Note: the PDK is modified. The flow below ran on ASAP7 with modified .lib files, in which the cells' delays, pin capacitances and power were randomly rescaled. The results are therefore not those of the original ASAP7. The other PDK files (.lef, .gds, wire RC) are unchanged.

`config.mk`:
```
export PLATFORM = asap7
export DESIGN_NAME = arm7tdmi_multiply_iter
export DESIGN_NICKNAME = d
export VERILOG_FILES = /design/src/rtl/arm7tdmi_multiply_iter.sv
export SDC_FILE = /design/constraint.sdc
export NUM_CORES = 2
export LEC_CHECK = 0
export BUFFER_PORTS_ARGS = -buffer_cell BUFx2_ASAP7_75t_R
export CAP_MARGIN = 20
export CORE_ASPECT_RATIO = 0.75
export CORE_MARGIN = 2
export CORE_UTILIZATION = 50
export CORNER = TC
export CTS_BUF_LIST = BUFx16f_ASAP7_75t_R
export CTS_CLUSTER_DIAMETER = 50
export DETAILED_ROUTE_END_ITERATION = 16
export PLACE_DENSITY = 0.76
export SLEW_MARGIN = 20
export SYNTH_ARGS = -nofsm -noshare
export SYNTH_HDL_FRONTEND = slang
export SYNTH_SLANG_ARGS = --single-unit
export TC_NLDM_LIB_FILES = /design/modified/asap7sc7p5t_AO_RVT_TT_nldm_211120.lib /design/modified/asap7sc7p5t_INVBUF_RVT_TT_nldm_220122.lib /design/modified/asap7sc7p5t_OA_RVT_TT_nldm_211120.lib /design/modified/asap7sc7p5t_SIMPLE_RVT_TT_nldm_211120.lib /design/modified/asap7sc7p5t_SEQ_RVT_TT_nldm_220123.lib
```
`constraint.sdc`:
```
# times in ps, capacitances in fF
create_clock -name clk -period 1040 [get_ports clk]
set_input_delay 0 -clock clk [delete_from_list [all_inputs] [get_ports clk]]
set_output_delay 0 -clock clk [all_outputs]
set_load 3 [all_outputs]
```
`src/rtl/arm7tdmi_multiply_iter.sv`:
```
// Iterative MUL/MLA/UMULL/UMLAL/SMULL/SMLAL unit retiring RADIX_BITS of operand_b per cycle,
// with ARM7TDMI-style early termination and a start/busy/done/abort handshake.
module arm7tdmi_multiply_iter #(
  parameter int unsigned DATA_W     = 32,
  parameter int unsigned RADIX_BITS = 8,
  parameter bit          EARLY_TERM = 1'b1
) (
  input  logic              clk,
  input  logic              rst_n,
  input  logic              start,
  input  logic              abort,
  input  logic              mul_long,
  input  logic              mul_signed,
  input  logic              mul_accumulate,
  input  logic              mul_set_flags,
  input  logic [DATA_W-1:0] operand_a,
  input  logic [DATA_W-1:0] operand_b,
  input  logic [DATA_W-1:0] acc_hi,
  input  logic [DATA_W-1:0] acc_lo,
  output logic              busy,
  output logic              done,
  output logic [DATA_W-1:0] result_hi,
  output logic [DATA_W-1:0] result_lo,
  output logic              negative,
  output logic              zero
);

  localparam int unsigned PW     = 2 * DATA_W;
  localparam int unsigned NCHUNK = DATA_W / RADIX_BITS;
  localparam int unsigned CNT_W  = $clog2(NCHUNK + 1);

  if ((DATA_W % RADIX_BITS) != 0) begin : g_bad_radix
    $error("DATA_W must be a multiple of RADIX_BITS");
  end

  typedef enum logic [1:0] {
    S_IDLE,
    S_MUL,
    S_EXT,
    S_DONE
  } state_t;

  state_t              state_q, state_d;
  logic [PW-1:0]       a_sh_q, a_sh_d;
  logic [DATA_W-1:0]   b_sh_q, b_sh_d;
  logic [PW-1:0]       prod_q, prod_d;
  logic [CNT_W-1:0]    cnt_q, cnt_d;
  logic [1:0]          ext_q, ext_d;
  logic                long_q, long_d;
  logic                ones_ok_q, ones_ok_d;
  logic                flags_q, flags_d;
  logic                busy_q, busy_d;
  logic                done_q, done_d;
  logic [DATA_W-1:0]   result_hi_q, result_hi_d;
  logic [DATA_W-1:0]   result_lo_q, result_lo_d;
  logic                negative_q, negative_d;
  logic                zero_q, zero_d;

  logic [PW-1:0]       pp;
  logic [PW-1:0]       a_next;
  logic [DATA_W-1:0]   b_next;
  logic                last_chunk;
  logic                early;
  logic                corr_neg;

  // b is shifted arithmetically so the unretired top bits of operand_b
  // collapse to all-zero or all-one exactly when they are uniform.
  always_comb begin
    state_d     = state_q;
    a_sh_d      = a_sh_q;
    b_sh_d      = b_sh_q;
    prod_d      = prod_q;
    cnt_d       = cnt_q;
    ext_d       = ext_q;
    long_d      = long_q;
    ones_ok_d   = ones_ok_q;
    flags_d     = flags_q;
    result_hi_d = result_hi_q;
    result_lo_d = result_lo_q;
    negative_d  = negative_q;
    zero_d      = zero_q;
    busy_d      = 1'b0;
    done_d      = 1'b0;

    pp         = a_sh_q * PW'(b_sh_q[RADIX_BITS-1:0]);
    a_next     = a_sh_q << RADIX_BITS;
    b_next     = DATA_W'($signed(b_sh_q) >>> RADIX_BITS);
    last_chunk = (cnt_q == CNT_W'(NCHUNK));
    early      = EARLY_TERM && ((b_next == '0) || (ones_ok_q && (b_next == '1)));
    corr_neg   = ones_ok_q & b_next[DATA_W-1];

    case (state_q)
      S_IDLE: begin
        if (start && !abort) begin
          a_sh_d    = (mul_long && mul_signed) ? PW'($signed(operand_a)) : PW'(operand_a);
          b_sh_d    = operand_b;
          prod_d    = !mul_accumulate ? '0 :
                      mul_long ? {acc_hi, acc_lo} : {DATA_W'(0), acc_lo};
          cnt_d     = CNT_W'(1);
          ext_d     = 2'(mul_long) + 2'(mul_accumulate);
          long_d    = mul_long;
          ones_ok_d = mul_signed | ~mul_long;
          flags_d   = mul_set_flags;
          state_d   = S_MUL;
        end
      end
      S_MUL: begin
        if (abort) begin
          state_d = S_IDLE;
        end else begin
          prod_d = prod_q + pp;
          a_sh_d = a_next;
          b_sh_d = b_next;
          cnt_d  = cnt_q + CNT_W'(1);
          if (last_chunk || early) begin
            // Unretired bits were a sign extension of ones: subtract a << (j*S).
            if (corr_neg) prod_d = prod_q + pp - a_next;
            state_d = (ext_q == 2'd0) ? S_DONE : S_EXT;
          end
        end
      end
      S_EXT: begin
        if (abort) begin
          state_d = S_IDLE;
        end else begin
          ext_d = ext_q - 2'd1;
          if (ext_q == 2'd1) state_d = S_DONE;
        end
      end
      S_DONE: begin
        state_d = S_IDLE;
      end
      default: begin
        state_d = S_IDLE;
      end
    endcase

    busy_d = (state_d == S_MUL) || (state_d == S_EXT);

    if (state_d == S_DONE) begin
      done_d      = 1'b1;
      result_lo_d = prod_d[DATA_W-1:0];
      result_hi_d = long_q ? prod_d[PW-1:DATA_W] : '0;
      if (flags_q) begin
        negative_d = long_q ? prod_d[PW-1] : prod_d[DATA_W-1];
        zero_d     = long_q ? (prod_d == '0) : (prod_d[DATA_W-1:0] == '0);
      end
    end
  end

  // State, datapath and registered outputs.
  always_ff @(posedge clk or negedge rst_n) begin
    if (!rst_n) begin
      state_q     <= S_IDLE;
      a_sh_q      <= '0;
      b_sh_q      <= '0;
      prod_q      <= '0;
      cnt_q       <= '0;
      ext_q       <= '0;
      long_q      <= 1'b0;
      ones_ok_q   <= 1'b0;
      flags_q     <= 1'b0;
      busy_q      <= 1'b0;
      done_q      <= 1'b0;
      result_hi_q <= '0;
      result_lo_q <= '0;
      negative_q  <= 1'b0;
      zero_q      <= 1'b0;
    end else begin
      state_q     <= state_d;
      a_sh_q      <= a_sh_d;
      b_sh_q      <= b_sh_d;
      prod_q      <= prod_d;
      cnt_q       <= cnt_d;
      ext_q       <= ext_d;
      long_q      <= long_d;
      ones_ok_q   <= ones_ok_d;
      flags_q     <= flags_d;
      busy_q      <= busy_d;
      done_q      <= done_d;
      result_hi_q <= result_hi_d;
      result_lo_q <= result_lo_d;
      negative_q  <= negative_d;
      zero_q      <= zero_d;
    end
  end

  assign busy      = busy_q;
  assign done      = done_q;
  assign result_hi = result_hi_q;
  assign result_lo = result_lo_q;
  assign negative  = negative_q;
  assign zero      = zero_q;

endmodule

```
`asap7_excerpts/config.mk`:
```
# Excerpt of asap7/config.mk
# The design's config.mk overrides what is set with ?=.
export DONT_USE_CELLS          = *x1p*_ASAP7* *xp*_ASAP7*
export DONT_USE_CELLS          += SDF* ICG*
export IO_PLACER_H             ?= M4
export IO_PLACER_V             ?= M5
export PLACE_DENSITY ?= 0.60
export MIN_ROUTING_LAYER       ?= M2
export MIN_CLK_ROUTING_LAYER   ?= M4
export MAX_ROUTING_LAYER       ?= M7
```
`asap7_excerpts/tech.lef`:
```
# Excerpt of asap7/lef/asap7_tech_1x_201209.lef
LAYER M2
  TYPE ROUTING ;
  DIRECTION HORIZONTAL ;
  WIDTH 0.018 ;
  PITCH 0.045 0.036 ;
END M2
LAYER M3
  TYPE ROUTING ;
  DIRECTION VERTICAL ;
  PITCH 0.036 ;
  WIDTH 0.018 ;
END M3
LAYER M4
  TYPE ROUTING ;
  DIRECTION HORIZONTAL ;
  PITCH 0.048 ;
  WIDTH 0.024 ;
END M4
LAYER M5
  TYPE ROUTING ;
  DIRECTION VERTICAL ;
  PITCH 0.048 ;
  WIDTH 0.024 ;
END M5
LAYER M6
  TYPE ROUTING ;
  DIRECTION HORIZONTAL ;
  PITCH 0.064 ;
  WIDTH 0.032 ;
END M6
LAYER M7
  TYPE ROUTING ;
  DIRECTION VERTICAL ;
  PITCH 0.064 ;
  WIDTH 0.032 ;
  TYPE ROUTING ;
  DIRECTION VERTICAL ;
END M7
# Excerpt of asap7/lef/asap7sc7p5t_28_R_1x_220121a.lef
SITE asap7sc7p5t
  CLASS CORE ;
  SIZE 0.054 BY 0.270 ;
END asap7sc7p5t
```
`asap7_excerpts/setRC.tcl`:
```
# Excerpt of asap7/setRC.tcl
# kohm/um and fF/um, for estimates until the routed wires are extracted.
set_layer_rc -layer M2 -resistance 4.62311E-02 -capacitance 1.84542E-01
set_layer_rc -layer M3 -resistance 3.63251E-02 -capacitance 1.53955E-01
set_layer_rc -layer M4 -resistance 2.03083E-02 -capacitance 1.89434E-01
set_layer_rc -layer M5 -resistance 1.93005E-02 -capacitance 1.71593E-01
set_layer_rc -layer M6 -resistance 1.18619E-02 -capacitance 1.76146E-01
set_layer_rc -layer M7 -resistance 1.25311E-02 -capacitance 1.47030E-01
set_wire_rc -signal -resistance 3.23151E-02 -capacitance 1.73323E-01
set_wire_rc -clock -resistance 5.13971E-02 -capacitance 1.44549E-01
```
`asap7_excerpts/modified/cells.lib`:
```
/* Modified .lib (not the original ASAP7 values) */
/* An excerpt, not the whole library; the values are the modified ones that the flow read. It holds,
   for a selection of cell families, the type with the most total area after synthesis. It also
   covers part of the worst setup path after layout. Some of that path's arcs have their delay
   table, with only the index points near the path's slews and loads. Where several tables fit an
   arc's edges, the slowest sets its delay; tables that set no delay on this path are left out.
   Further tables are examples, with their first few index points only. Units and nominal
   conditions, the same in each file, are given once. Everything else is left out. */
/* /design/modified/asap7sc7p5t_AO_RVT_TT_nldm_211120.lib (modified) */
library (asap7sc7p5t_AO_RVT_TT_nldm_211120) {
  delay_model : table_lookup;
  capacitive_load_unit (1,ff);
  leakage_power_unit : "1pW";
  time_unit : "1ps";
  voltage_unit : "1V";
  nom_voltage : 0.7;
  lu_table_template (delay_template_7x7_x1) {
    variable_1 : input_net_transition;
    variable_2 : total_output_net_capacitance;
  }
  cell (AO21x1_ASAP7_75t_R) {
    area : 0.08748;
    leakage_power () {
      value : 53.3865;
    }
    pin (Y) {
      direction : output;
      function : "(A1 * A2) + (B)";
      max_capacitance : 46.08;
    }
    pin (A1) {
      direction : input;
      capacitance : 0.428139;
    }
    pin (A2) {
      direction : input;
      capacitance : 0.438915;
    }
    pin (B) {
      direction : input;
      capacitance : 0.439467;
    }
  }
  cell (AO221x1_ASAP7_75t_R) {
    area : 0.1458;
    pin (Y) {
      direction : output;
      function : "(A1 * A2) + (B1 * B2) + (C)";
      max_capacitance : 46.08;
      timing () {
        related_pin : "C";
        timing_sense : positive_unate;
        timing_type : combinational;
        when : "(A1 * !A2 * B1 * !B2)";
        cell_fall (delay_template_7x7_x1) {
          index_1 ("10, 20");
          index_2 ("0.72, 1.44");
          values ( \
            "29.6572, 33.148", \
            "32.0407, 35.5475" \
          );
        }
      }
    }
    pin (A1) {
      direction : input;
      capacitance : 0.363371;
    }
    pin (A2) {
      direction : input;
      capacitance : 0.336957;
    }
    pin (B1) {
      direction : input;
      capacitance : 0.398734;
    }
    pin (B2) {
      direction : input;
      capacitance : 0.373415;
    }
    pin (C) {
      direction : input;
      capacitance : 0.370877;
    }
  }
}
/* /design/modified/asap7sc7p5t_INVBUF_RVT_TT_nldm_220122.lib (modified) */
library (asap7sc7p5t_INVBUF_RVT_TT_nldm_211120) {
  lu_table_template (delay_template_7x7_x1) {
    variable_1 : input_net_transition;
    variable_2 : total_output_net_capacitance;
  }
  power_lut_template (power_template_7x7_x1) {
    variable_1 : input_transition_time;
    variable_2 : total_output_net_capacitance;
  }
  cell (BUFx2_ASAP7_75t_R) {
    area : 0.0729;
    leakage_power () {
      value : 96.8625;
    }
    pin (Y) {
      direction : output;
      function : "A";
      max_capacitance : 92.16;
      internal_power () {
        related_pin : "A";
        rise_power (power_template_7x7_x1) {
          index_1 ("5, 10, 20");
          index_2 ("1.44, 2.88");
          values ( \
            "0.312827, 0.327787", \
            "0.306266, 0.319984", \
            "0.29261, 0.301367" \
          );
        }
      }
    }
    pin (A) {
      direction : input;
      capacitance : 0.464823;
    }
  }
  cell (BUFx6f_ASAP7_75t_R) {
    area : 0.1458;
    pin (Y) {
      direction : output;
      function : "A";
      max_capacitance : 184.32;
      timing () {
        related_pin : "A";
        timing_sense : positive_unate;
        timing_type : combinational;
        cell_fall (delay_template_7x7_x1) {
          index_1 ("10, 20, 40");
          index_2 ("23.04, 46.08, 92.16");
          values ( \
            "24.3401, 34.5996, 54.8548", \
            "27.1618, 37.4062, 57.6224", \
            "32.2092, 42.4402, 62.7579" \
          );
        }
      }
    }
    pin (A) {
      direction : input;
      capacitance : 1.0465;
    }
  }
  cell (INVx1_ASAP7_75t_R) {
    area : 0.04374;
    leakage_power () {
      value : 21.9983;
    }
    pin (Y) {
      direction : output;
      function : "!A";
      max_capacitance : 46.08;
      timing () {
        related_pin : "A";
        timing_sense : negative_unate;
        timing_type : combinational;
        cell_rise (delay_template_7x7_x1) {
          index_1 ("20, 40");
          index_2 ("0.72, 1.44");
          values ( \
            "7.88338, 10.3826", \
            "10.6691, 14.075" \
          );
        }
      }
    }
    pin (A) {
      direction : input;
      capacitance : 0.52074;
    }
  }
}
/* /design/modified/asap7sc7p5t_OA_RVT_TT_nldm_211120.lib (modified) */
library (asap7sc7p5t_OA_RVT_TT_nldm_211120) {
  lu_table_template (delay_template_7x7_x1) {
    variable_1 : input_net_transition;
    variable_2 : total_output_net_capacitance;
  }
  cell (OA211x2_ASAP7_75t_R) {
    area : 0.11664;
    leakage_power () {
      value : 72.8852;
    }
    pin (Y) {
      direction : output;
      function : "(A1 * B * C) + (A2 * B * C)";
      max_capacitance : 92.16;
    }
    pin (A1) {
      direction : input;
      capacitance : 0.385593;
    }
    pin (A2) {
      direction : input;
      capacitance : 0.408357;
    }
    pin (B) {
      direction : input;
      capacitance : 0.311111;
    }
    pin (C) {
      direction : input;
      capacitance : 0.319519;
    }
  }
  cell (OAI21x1_ASAP7_75t_R) {
    area : 0.11664;
    pin (Y) {
      direction : output;
      function : "(!A1 * !A2) + (!B)";
      max_capacitance : 46.08;
      timing () {
        related_pin : "A2";
        timing_sense : negative_unate;
        timing_type : combinational;
        cell_rise (delay_template_7x7_x1) {
          index_1 ("5, 10, 20");
          index_2 ("0.72, 1.44");
          values ( \
            "8.05912, 10.2713", \
            "9.1189, 11.3372", \
            "11.0435, 13.4228" \
          );
        }
      }
    }
    pin (A1) {
      direction : input;
      capacitance : 0.878796;
    }
    pin (A2) {
      direction : input;
      capacitance : 0.752473;
    }
    pin (B) {
      direction : input;
      capacitance : 0.988045;
    }
  }
}
/* /design/modified/asap7sc7p5t_SIMPLE_RVT_TT_nldm_211120.lib (modified) */
library (asap7sc7p5t_SIMPLE_RVT_TT_nldm_211120) {
  lu_table_template (delay_template_7x7_x1) {
    variable_1 : input_net_transition;
    variable_2 : total_output_net_capacitance;
  }
  power_lut_template (power_template_7x7_x1) {
    variable_1 : input_transition_time;
    variable_2 : total_output_net_capacitance;
  }
  cell (AND2x2_ASAP7_75t_R) {
    area : 0.08748;
    leakage_power () {
      value : 56.9187;
    }
    pin (Y) {
      direction : output;
      function : "(A * B)";
      max_capacitance : 92.16;
    }
    pin (A) {
      direction : input;
      capacitance : 0.43016;
    }
    pin (B) {
      direction : input;
      capacitance : 0.468427;
    }
  }
  cell (AND3x1_ASAP7_75t_R) {
    area : 0.08748;
    pin (Y) {
      direction : output;
      function : "(A * B * C)";
      max_capacitance : 46.08;
      timing () {
        related_pin : "A";
        timing_sense : positive_unate;
        timing_type : combinational;
        cell_rise (delay_template_7x7_x1) {
          index_1 ("10, 20");
          index_2 ("1.44, 2.88");
          values ( \
            "19.4607, 24.0646", \
            "21.445, 26.0942" \
          );
        }
      }
    }
    pin (A) {
      direction : input;
      capacitance : 0.524882;
    }
    pin (B) {
      direction : input;
      capacitance : 0.492183;
    }
    pin (C) {
      direction : input;
      capacitance : 0.491538;
    }
  }
  cell (FAx1_ASAP7_75t_R) {
    area : 0.20412;
    leakage_power () {
      value : 169.751;
    }
    pin (CON) {
      direction : output;
      function : "(!A * !B) + (!A * !CI) + (!B * !CI)";
      max_capacitance : 46.08;
      timing () {
        related_pin : "A";
        timing_sense : negative_unate;
        timing_type : combinational;
        when : "(B * !CI)";
        cell_rise (delay_template_7x7_x1) {
          index_1 ("40, 80");
          index_2 ("0.72, 1.44, 2.88");
          values ( \
            "29.9888, 36.1441, 47.9153", \
            "37.6704, 45.1431, 58.3798" \
          );
        }
      }
      internal_power () {
        related_pin : "CI";
        when : "(!A * B)";
        rise_power (power_template_7x7_x1) {
          index_1 ("5, 10, 20");
          index_2 ("0.72, 1.44");
          values ( \
            "0.231725, 0.232625", \
            "0.230086, 0.230878", \
            "0.225084, 0.227487" \
          );
        }
      }
    }
    pin (SN) {
      direction : output;
      function : "(A * B * !CI) + (A * !B * CI) + (!A * B * CI) + (!A * !B * !CI)";
      max_capacitance : 46.08;
    }
    pin (A) {
      direction : input;
      capacitance : 1.22406;
    }
    pin (B) {
      direction : input;
      capacitance : 1.3378;
    }
    pin (CI) {
      direction : input;
      capacitance : 1.00129;
    }
  }
  cell (NAND2x1_ASAP7_75t_R) {
    area : 0.08748;
    leakage_power () {
      value : 57.4784;
    }
    pin (Y) {
      direction : output;
      function : "(!A) + (!B)";
      max_capacitance : 46.08;
      timing () {
        related_pin : "A";
        timing_sense : negative_unate;
        timing_type : combinational;
        cell_rise (delay_template_7x7_x1) {
          index_1 ("5, 10");
          index_2 ("0.72, 1.44");
          values ( \
            "9.23562, 11.8738", \
            "10.7623, 13.4871" \
          );
        }
      }
    }
    pin (A) {
      direction : input;
      capacitance : 0.851557;
    }
    pin (B) {
      direction : input;
      capacitance : 0.851685;
    }
  }
  cell (NOR2x1_ASAP7_75t_R) {
    area : 0.08748;
    leakage_power () {
      value : 35.287;
    }
    pin (Y) {
      direction : output;
      function : "(!A * !B)";
      max_capacitance : 46.08;
    }
    pin (A) {
      direction : input;
      capacitance : 0.991346;
    }
    pin (B) {
      direction : input;
      capacitance : 1.00701;
    }
  }
  cell (NOR3x1_ASAP7_75t_R) {
    area : 0.16038;
    pin (Y) {
      direction : output;
      function : "(!A * !B * !C)";
      max_capacitance : 46.08;
      timing () {
        related_pin : "B";
        timing_sense : negative_unate;
        timing_type : combinational;
        cell_fall (delay_template_7x7_x1) {
          index_1 ("20, 40");
          index_2 ("0.72, 1.44");
          values ( \
            "12.1939, 14.2646", \
            "16.2053, 18.8655" \
          );
        }
      }
    }
    pin (A) {
      direction : input;
      capacitance : 1.30268;
    }
    pin (B) {
      direction : input;
      capacitance : 1.26543;
    }
    pin (C) {
      direction : input;
      capacitance : 1.22285;
    }
  }
  cell (OR2x2_ASAP7_75t_R) {
    area : 0.08748;
    leakage_power () {
      value : 94.6172;
    }
    pin (Y) {
      direction : output;
      function : "(A) + (B)";
      max_capacitance : 92.16;
    }
    pin (A) {
      direction : input;
      capacitance : 0.410441;
    }
    pin (B) {
      direction : input;
      capacitance : 0.421819;
    }
  }
  cell (OR5x1_ASAP7_75t_R) {
    area : 0.11664;
    pin (Y) {
      direction : output;
      function : "(A) + (B) + (C) + (D) + (E)";
      max_capacitance : 46.08;
      timing () {
        related_pin : "B";
        timing_sense : positive_unate;
        timing_type : combinational;
        cell_fall (delay_template_7x7_x1) {
          index_1 ("10, 20");
          index_2 ("0.72, 1.44");
          values ( \
            "35.9704, 39.9228", \
            "37.8166, 41.773" \
          );
        }
      }
    }
    pin (A) {
      direction : input;
      capacitance : 0.418495;
    }
    pin (B) {
      direction : input;
      capacitance : 0.38043;
    }
    pin (C) {
      direction : input;
      capacitance : 0.379085;
    }
    pin (D) {
      direction : input;
      capacitance : 0.379595;
    }
    pin (E) {
      direction : input;
      capacitance : 0.409815;
    }
  }
  cell (TIEHIx1_ASAP7_75t_R) {
    area : 0.04374;
    leakage_power () {
      value : 0.596246;
    }
    pin (H) {
      direction : output;
      function : "1";
    }
  }
  cell (XNOR2x2_ASAP7_75t_R) {
    area : 0.16038;
    leakage_power () {
      value : 111.172;
    }
    pin (Y) {
      direction : output;
      function : "(A * B) + (!A * !B)";
      max_capacitance : 92.16;
    }
    pin (A) {
      direction : input;
      capacitance : 0.700312;
    }
    pin (B) {
      direction : input;
      capacitance : 0.677051;
    }
  }
  cell (XOR2x2_ASAP7_75t_R) {
    area : 0.16038;
    pin (Y) {
      direction : output;
      function : "(A * !B) + (!A * B)";
      max_capacitance : 92.16;
      timing () {
        related_pin : "A";
        timing_sense : positive_unate;
        timing_type : combinational;
        when : "!B";
        cell_fall (delay_template_7x7_x1) {
          index_1 ("10, 20, 40");
          index_2 ("1.44, 2.88");
          values ( \
            "27.2883, 30.8758", \
            "30.4553, 34.0318", \
            "36.9163, 40.495" \
          );
        }
      }
    }
    pin (A) {
      direction : input;
      capacitance : 0.663003;
    }
    pin (B) {
      direction : input;
      capacitance : 0.699862;
    }
  }
}
/* /design/modified/asap7sc7p5t_SEQ_RVT_TT_nldm_220123.lib (modified) */
library (asap7sc7p5t_SEQ_RVT_TT_nldm_220123) {
  lu_table_template (delay_template_7x7) {
    variable_1 : input_net_transition;
    variable_2 : total_output_net_capacitance;
  }
  power_lut_template (passive_power_template_7x1) {
    variable_1 : input_transition_time;
  }
  cell (DFFASRHQNx1_ASAP7_75t_R) {
    area : 0.37908;
    leakage_power () {
      value : 144.278;
    }
    pin (QN) {
      direction : output;
      function : "IQN";
      max_capacitance : 46.08;
      timing () {
        related_pin : "CLK";
        timing_sense : non_unate;
        timing_type : rising_edge;
        cell_fall (delay_template_7x7) {
          index_1 ("10, 20");
          index_2 ("0.72, 1.44, 2.88");
          values ( \
            "61.0514, 67.6394, 77.9083", \
            "64.8453, 71.4351, 81.706" \
          );
        }
      }
    }
    pin (CLK) {
      direction : input;
      capacitance : 0.439754;
      internal_power () {
        when : "(!D * !RESETN * !SETN * !QN)";
        rise_power (passive_power_template_7x1) {
          index_1 ("5, 10");
          values ( \
            "0.427222, 0.422573" \
          );
        }
      }
    }
    pin (D) {
      direction : input;
      capacitance : 0.533595;
    }
    pin (RESETN) {
      direction : input;
      capacitance : 0.7028;
    }
    pin (SETN) {
      direction : input;
      capacitance : 1.02548;
    }
    ff (IQN,IQNN) {
      clear : "!SETN";
      clocked_on : "CLK";
      next_state : "!D";
      preset : "!RESETN";
    }
  }
}
```
(results with the modified .lib)
; ---- Word level (Yosys, flattened, before mapping)
; Cells that the tools add are included.
[totals]
ff_bits = 238
elab_cells = 88
[op_classes]
n_addsub = 5
multipliers = 1
eq_ne = 12
n_mux = 31
n_bitwise = 4
reduce_logical = 19
[ops]
columns = cell, n
row1 = $mux W64, 9
row2 = $pmux W64 S2, 2
row3 = $add A64 B64 Y64, 1
row4 = $logic_not A32 Y1, 2
row5 = $logic_not A64 Y1, 1
row6 = $mul A64 B8 Y64, 1
row7 = $mux W32, 2
row8 = $pmux W32 S2, 1
row9 = $sub A64 B64 Y64, 1
row10 = $eq A32 B32 Y1 const B, 1
row11 = $mux W31, 1
row12 = $mux W2, 7
row13 = $reduce_and A3 Y1, 3
row14 = $eq A2 B2 Y1 const B, 4
row15 = $pmux W2 S4, 1
row16 = $eq A2 B1 Y1 const B, 3
row17 = $mux W3, 2
row18 = $ne A2 B2 Y1 const B, 3
row19 = $pmux W3 S2, 1
row20 = $logic_not A2 Y1, 2
row21 = $mux W1, 4
row22 = $pmux W2 S2, 1
row23 = $reduce_and A2 Y1, 2
row24 = $reduce_bool A2 Y1, 2
row25 = 10 further kinds, 15

; ---- Logic depth before layout (Yosys ltp)
[logic_depth]
ltp_word = 9
depth_mapped = 37
depth_no_buf = 32

; ---- Worst setup path after synthesis
; OpenSTA, ideal clock, no wires.
[synth_timing]
kind = register -> register
from = reg b_sh_q[0]
to = reg zero_q (netlist: zero)
arrival_time_ps = 1096.5
path_slack_ps = -78.7
stages_incl_launch_ff = 34
n_path_buf = 4
cell_sequence = DFFASRHQNx1 > BUFx2 > BUFx2 > OR2x2 > BUFx2 > FAx1 > FAx1 > XOR2x2 > FAx1 > AOI211x1 > AO21x1 > OR3x2 > AO21x1 > XNOR2x2 > FAx1 > INVx1 > FAx1 > MAJx2 > MAJx2 > XNOR2x2 > NAND2x1 > XNOR2x1 > AO222x2 > BUFx2 > OR4x1 > OR4x1 > OR4x1 > OR5x1 > OR5x1 > OR4x1 > OR4x1 > OR5x1 > OR5x1 > OAI21x1
[synth_via]
elab_chain_cells = 9
word_cells_on_any_way = 10
classes_between = add/sub (2) / mul (1) / mux (5) / reduce/logical (2)
[synth_rtl]
columns = item, line_no
row1 = start: declaration, 45  ; logic [DATA_W-1:0] b_sh_q, b_sh_d;
row2 = start signal: assignment, 172  ; b_sh_q <= b_sh_d;
row3 = $mul A64 B8 Y64 (*), 85  ; pp = a_sh_q * PW'(b_sh_q[RADIX_BITS-1:0]);
row4 = $add A64 B64 Y64 (*), "111, 117"
row5 = $sub A64 B64 Y64, 117  ; if (corr_neg) prod_d = prod_q + pp - a_next;
row6 = $mux W64, 117
row7 = $mux W64 (*), 115  ; if (last_chunk || early) begin
row8 = $mux W64 (*), 108  ; if (abort) begin
row9 = $pmux W64 S2 (*), 92  ; case (state_q)
row10 = net prod_d[13], 46  ; logic [PW-1:0] prod_q, prod_d;
row11 = $logic_not A64 Y1 / $logic_not A32 Y1 (equally long branches), 146  ; zero_d = long_q ? (prod_d == '0) : (prod_d[DATA_W-1:0] == '0);
row12 = $mux W1 (*), 146
row13 = end signal: assignment, 184  ; zero_q <= zero_d;
row14 = end: declaration, 57  ; logic zero_q, zero_d;
; Mark *: on every way through the listed nets, which the timed path passes. The rest lies on a longest branch.
; A chain may end at the register's enable or synchronous reset.

; ---- Worst setup path after layout
[layout_timing]
from = reg b_sh_q[2]
to = reg zero_q (netlist: zero)
[layout_via]
elab_chain_cells = 9
word_cells_on_any_way = 10
classes_between = add/sub (2) / mul (1) / mux (5) / reduce/logical (2)
[layout_rtl]
columns = item, line_no
row1 = $mul A64 B8 Y64 (*), 85
row2 = $add A64 B64 Y64 (*), "111, 117"
row3 = $sub A64 B64 Y64, 117
row4 = $mux W64, 117
row5 = $mux W64 (*), 115
row6 = $mux W64 (*), 108
row7 = $pmux W64 S2 (*), 92
row8 = $logic_not A64 Y1 / $logic_not A32 Y1 (equally long branches), 146
row9 = $mux W1 (*), 146
; Mark *: on every way between the ends. The rest lies on a longest branch, timed or not.

; ---- The excerpt's cells in the synthesized netlist
[synth_cells_by_type]
columns = cell, n, area_um2
row1 = DFFASRHQNx1, 238, 90.221
row2 = FAx1, 409, 83.485
row3 = BUFx2, 598, 43.594
row4 = OR2x2, 373, 32.630
row5 = INVx1, 683, 29.874
row6 = XNOR2x2, 149, 23.897
row7 = NOR2x1, 255, 22.307
row8 = NAND2x1, 213, 18.633
row9 = AO21x1, 201, 17.583
row10 = XOR2x2, 101, 16.198
row11 = OA211x2, 132, 15.396
row12 = AND2x2, 169, 14.784
row13 = AND3x1, 110, 9.623
row14 = OAI21x1, 65, 7.582
row15 = AO221x1, 49, 7.144
row16 = NOR3x1, 20, 3.208
row17 = OR5x1, 22, 2.566
row18 = BUFx6f, 1, 0.146
row19 = TIEHIx1, 1, 0.044
row20 = types not in the excerpt (30), 862, 107.353
row21 = all cells, 4651, 546.269

; ---- Cell delays on the worst setup path of the routed design
; With extracted wires. A load is pins plus wire; the timer also models wire resistance, so a delay can differ from the table's value at that load.
[layout_launch]
kind = register -> register
launch_clk_at_ps = 59.0
[layout_path_arcs]
columns = cell, arc, edge_in_out, input_wire_delay_ps, input_transition_ps, load_fF, cell_delay_ps
row1 = DFFASRHQNx1, CLK -> QN, rise -> fall, 0.0, 14.4, 0.56, 61.3
row2 = BUFx3, A -> Y, fall -> fall, 0.0, 21.8, 5.69, 22.5
row3 = BUFx6f, A -> Y, fall -> fall, 0.7, 14.6, 27.70, 18.2
row4 = BUFx12f, A -> Y, fall -> fall, 37.5, 118.8, 5.09, 32.4
row5 = BUFx3, A -> Y, fall -> fall, 1.4, 11.0, 3.07, 16.6
row6 = OR2x2, B -> Y, fall -> fall, 1.0, 10.2, 1.41, 20.9
row7 = FAx1, B -> CON, fall -> rise, 0.1, 11.1, 1.54, 29.8
row8 = FAx1, CON -> SN, rise -> fall, 0.0, 47.1, 1.39, 24.8
row9 = FAx1, A -> CON, fall -> rise, 0.1, 46.9, 0.59, 30.1
row10 = FAx1, CON -> SN, rise -> fall, 0.0, 38.3, 0.61, 17.7
row11 = INVx1, A -> Y, fall -> rise, 0.0, 30.3, 1.26, 11.5
row12 = FAx1, A -> SN, rise -> fall, 0.1, 13.0, 0.70, 40.9
row13 = (+9 left out), n/a, n/a, n/a, n/a, n/a, n/a
row14 = MAJx2, C -> Y, fall -> fall, 0.1, 11.9, 2.54, 32.8
row15 = XNOR2x2, A -> Y, fall -> fall, 0.3, 17.8, 2.41, 32.2
row16 = XNOR2x2, B -> Y, fall -> rise, 0.4, 15.5, 1.20, 30.5
row17 = AND3x1, A -> Y, rise -> rise, 0.1, 11.3, 2.67, 23.5
row18 = NOR3x1, B -> Y, rise -> fall, 0.3, 21.5, 0.50, 11.8
row19 = AO221x1, C -> Y, fall -> fall, 0.0, 17.1, 0.61, 30.8
row20 = OR3x1, C -> Y, fall -> fall, 0.1, 10.9, 0.76, 25.6
row21 = XOR2x2, A -> Y, fall -> fall, 0.1, 10.5, 1.24, 26.9
row22 = AO222x2, B1 -> Y, fall -> fall, 0.2, 11.0, 1.18, 40.8
row23 = OR5x1, E -> Y, fall -> fall, 0.1, 16.3, 0.56, 40.6
row24 = OR5x1, B -> Y, fall -> fall, 0.0, 12.7, 1.13, 38.7
row25 = OAI21x1, A2 -> Y, fall -> rise, 0.1, 16.7, 0.79, 10.6
[layout_path_end]
arrival_time_ps = 1081.2
required_ps = 1076.3
path_slack_ps = -4.9

(results with the modified .lib)
==> impl_metrics.ini <==
[run_status]
status = finished, violations left
violations = hold timing, setup timing

[layout]
seq_area_um2 = 90.22
n_antenna_cell = 0
final_cells = 5479
layout-drive-gt1-share_pct = 41.87
final_common_cell = INVx1
final_core_util_pct = 55.72
fill_cells = 5167
final_net_count = 5750
final_cell_mix = 684 x INVx1, 587 x BUFx2, 409 x FAx1
postLayoutCellArea_um2 = 601.4
multiInputGateArea_um2 = 381.2
syn2layout_area_growth_pct = 10.09

[route]
wl_m2_um = 4611
routed_via_density = 8.145
drc = 0
postRouteAntennaNets = 0
first_pass_iters = 7
wl_m3_um = 7581
routed_wl_um = 15590
drtIter0Drc = 1158
wl_per_cell_um = 2.845
wl_m4_um = 2612
vias = 44630

[placement]
io_buffers = 203
gp_congestion = 0.6659
hpwl_um = 12260
dp_cells = 5000
dpl_cell_area_um2 = 558.6

[global_routing]
grt_pass1_vias = 39590
grtUsageTotal_pct = 13.22
grt_pass1_wl_um = 23090
grt_remaining_overflow = 0
grt_max_degree = 100

[timing]
holdWs_ps = -3.695
rsz0062_at_grt = true
tns_ps = -4.890
hold_viol_final = 1
relSlewSlack_pct = 25.23
setup_ws_ps = -4.890
final-setup-viol-count = 1
max_freq_mhz = 957.0
drv_slew = 0
tightest_slew_ps = 239.3
fin_crit_sh_pct = 100.5
period_needed_ps = 1045
skew_ps = 6.791

[clock_network]
clk_path_buf_depth = 3
ctsHtreeMaxLevel = 1
clk_latency_ps = 60
numCtsBuffers = 17
tritoncts = done
cts.sinks = 238
clkTransAtPathRegs_ps = 16
cts-root-buf = BUFx16f

[worst_setup_path]
end_kind = flop
worst_path_largest_cell_delay_ps = 93
crit_start = b_sh_q[2]
r2r_slack_ps = -5
cp.arrival_ps = 1081
cpMaxStageDelayCell = FAx1
cp_max_fo = 32
start_kind = flop
required_ps = 1076
reg2reg_from = b_sh_q[2]
reg2reg_to = zero
crit_end = zero
crit_type = reg -> reg
reg2reg_depth = 30

[floorplan]
ioPinCount = 204
dieWidth_um = 42.17
start_util_pct = 50.61
fp.dieArea_um2 = 1376
die_y_um = 32.63
fp-row-count = 105
coreArea_um2 = 1079

[logic_synthesis]
synth_cell_types = 49
syn_area_per_cell_um2 = 0.1175
yosysSeqAreaShare_pct = 16.52
ys.flop_type = DFFASRHQNx1
syn_area_um2 = 546.3
synthCells = 4651
synth_seq_cells = 238
async_flop_share_pct = 100.0
yosys_warnings = 1

[job]
max_cap_viol_count = 0

[worst_hold_path]
worstHoldPathType = in -> async
-- kinds of logic (layout without fill, tap and decap cells) --
family	Yosys count	count (layout)	synth area share, %
AO/OA/AOI/OAI	891	891	19.93
buffers and inverters	1297	1625	13.72
AND/OR/NAND/NOR	1468	1468	24.74
other	1	238	0.008007
adder cells (fa/ha/maj)	489	489	17.20
XOR/XNOR	267	267	7.884
flip-flops	238	238	16.52
-- repair_timing --
| action | CTS | global route |
|---|---|---|
| hold endpoints to repair | 270 | 0 |
| setup buffers | 21 | 41 |
| pin swaps | 17 | 71 |
| gates cloned | 0 | 1 |
| setup endpoints to repair | 1 | 4 |
| hold buffers | 386 | 0 |
-- per-stage QoR --
stage                     worst slack [ps]  hold slack, ps
final                               -4.890          -3.695
after global routing                -26.20           1.275
after CTS                           0.3477          0.1218
after detailed placement            -24.09           15.69
after global placement              -6.420           15.98
after floorplan                     -42.03          -23.91
-- synthesized netlist by cell type (all sizes together) (49+ instances only) --
cell	number	area share (%)
FA	409	15
OR4	73	1.4
INV	683	5.5
AO221	49	1.3
XNOR2	165	4.9
DFFASRHQN	238	17
BUF	614	8.2
MAJ	80	1.9
AO21	201	3.2
AND3	110	1.8
AOI21	103	2.2
AND2	169	2.7
OA21	127	2.4
AND4	80	1.5
XOR2	102	3.0
OR2	373	6.0
NAND2	213	3.4
NOR2	255	4.1
OR3	109	1.7
OA211	132	2.8
OAI21	65	1.4
-- worst min path at each step --
stage | from | to | slack [ps] | depth (start not counted)
after detailed placement | rst_n | prod_q[4] | 16 | 1
after floorplan | rst_n | a_sh_q[0] | -24 | 0
final | rst_n | result_hi[0] | -4 | 6
after global placement | rst_n | result_lo[5] | 16 | 1
after CTS | mul_accumulate | prod_q[26] | 0.1 | 4
after global routing | start | ext_q[0] | 1 | 5
-- sequential cells by signal, indices dropped and copies added, names as in the netlist, 2 cells and up --
signal     cells
a_sh_q        64
prod_q        64
b_sh_q        32
result_hi     32
result_lo     32
cnt_q          3
ext_q          2
state_q        2
-- worst max-delay path, delay by kind of cell (launching register included) --
kind	cells	cell delay [ps]
DFF	1	61
adders and majority gates	8	380
and+or+nand+nor	6	161
AOI/OAI and AO/OA	7	173
xor gates and xnor gates	3	90
buffers and inverters	6	113
-- layout make-up --
class / instances / area share [%]
inverter: 683 / 4.968
tie: 238 / 1.731
clock inverter: 13 / 0.5019
clock buffer: 17 / 0.9068
multi-input combinational: 3115 / 63.39
timing repair buffer: 912 / 12.22
sequential: 238 / 15.00
tap: 263 / 1.275
-- per-layer routing --
metal | vias up | GRT usage, % | part of all wire [%]
M1 | 14930 | - | -
M2 | 24510 | 29.77 | 30
M3 | 4619 | 26.92 | 49
M4 | 553 | 4.371 | 17
M5 | 18 | 3.395 | 4.9
M6 | 4 | 0.004460 | 0.058
M7 | - | 0.07223 | 0.083
Power is left out: the tool's default activity adds up to more than one toggle a clock period on the data nets, which glitch-free logic cannot reach.
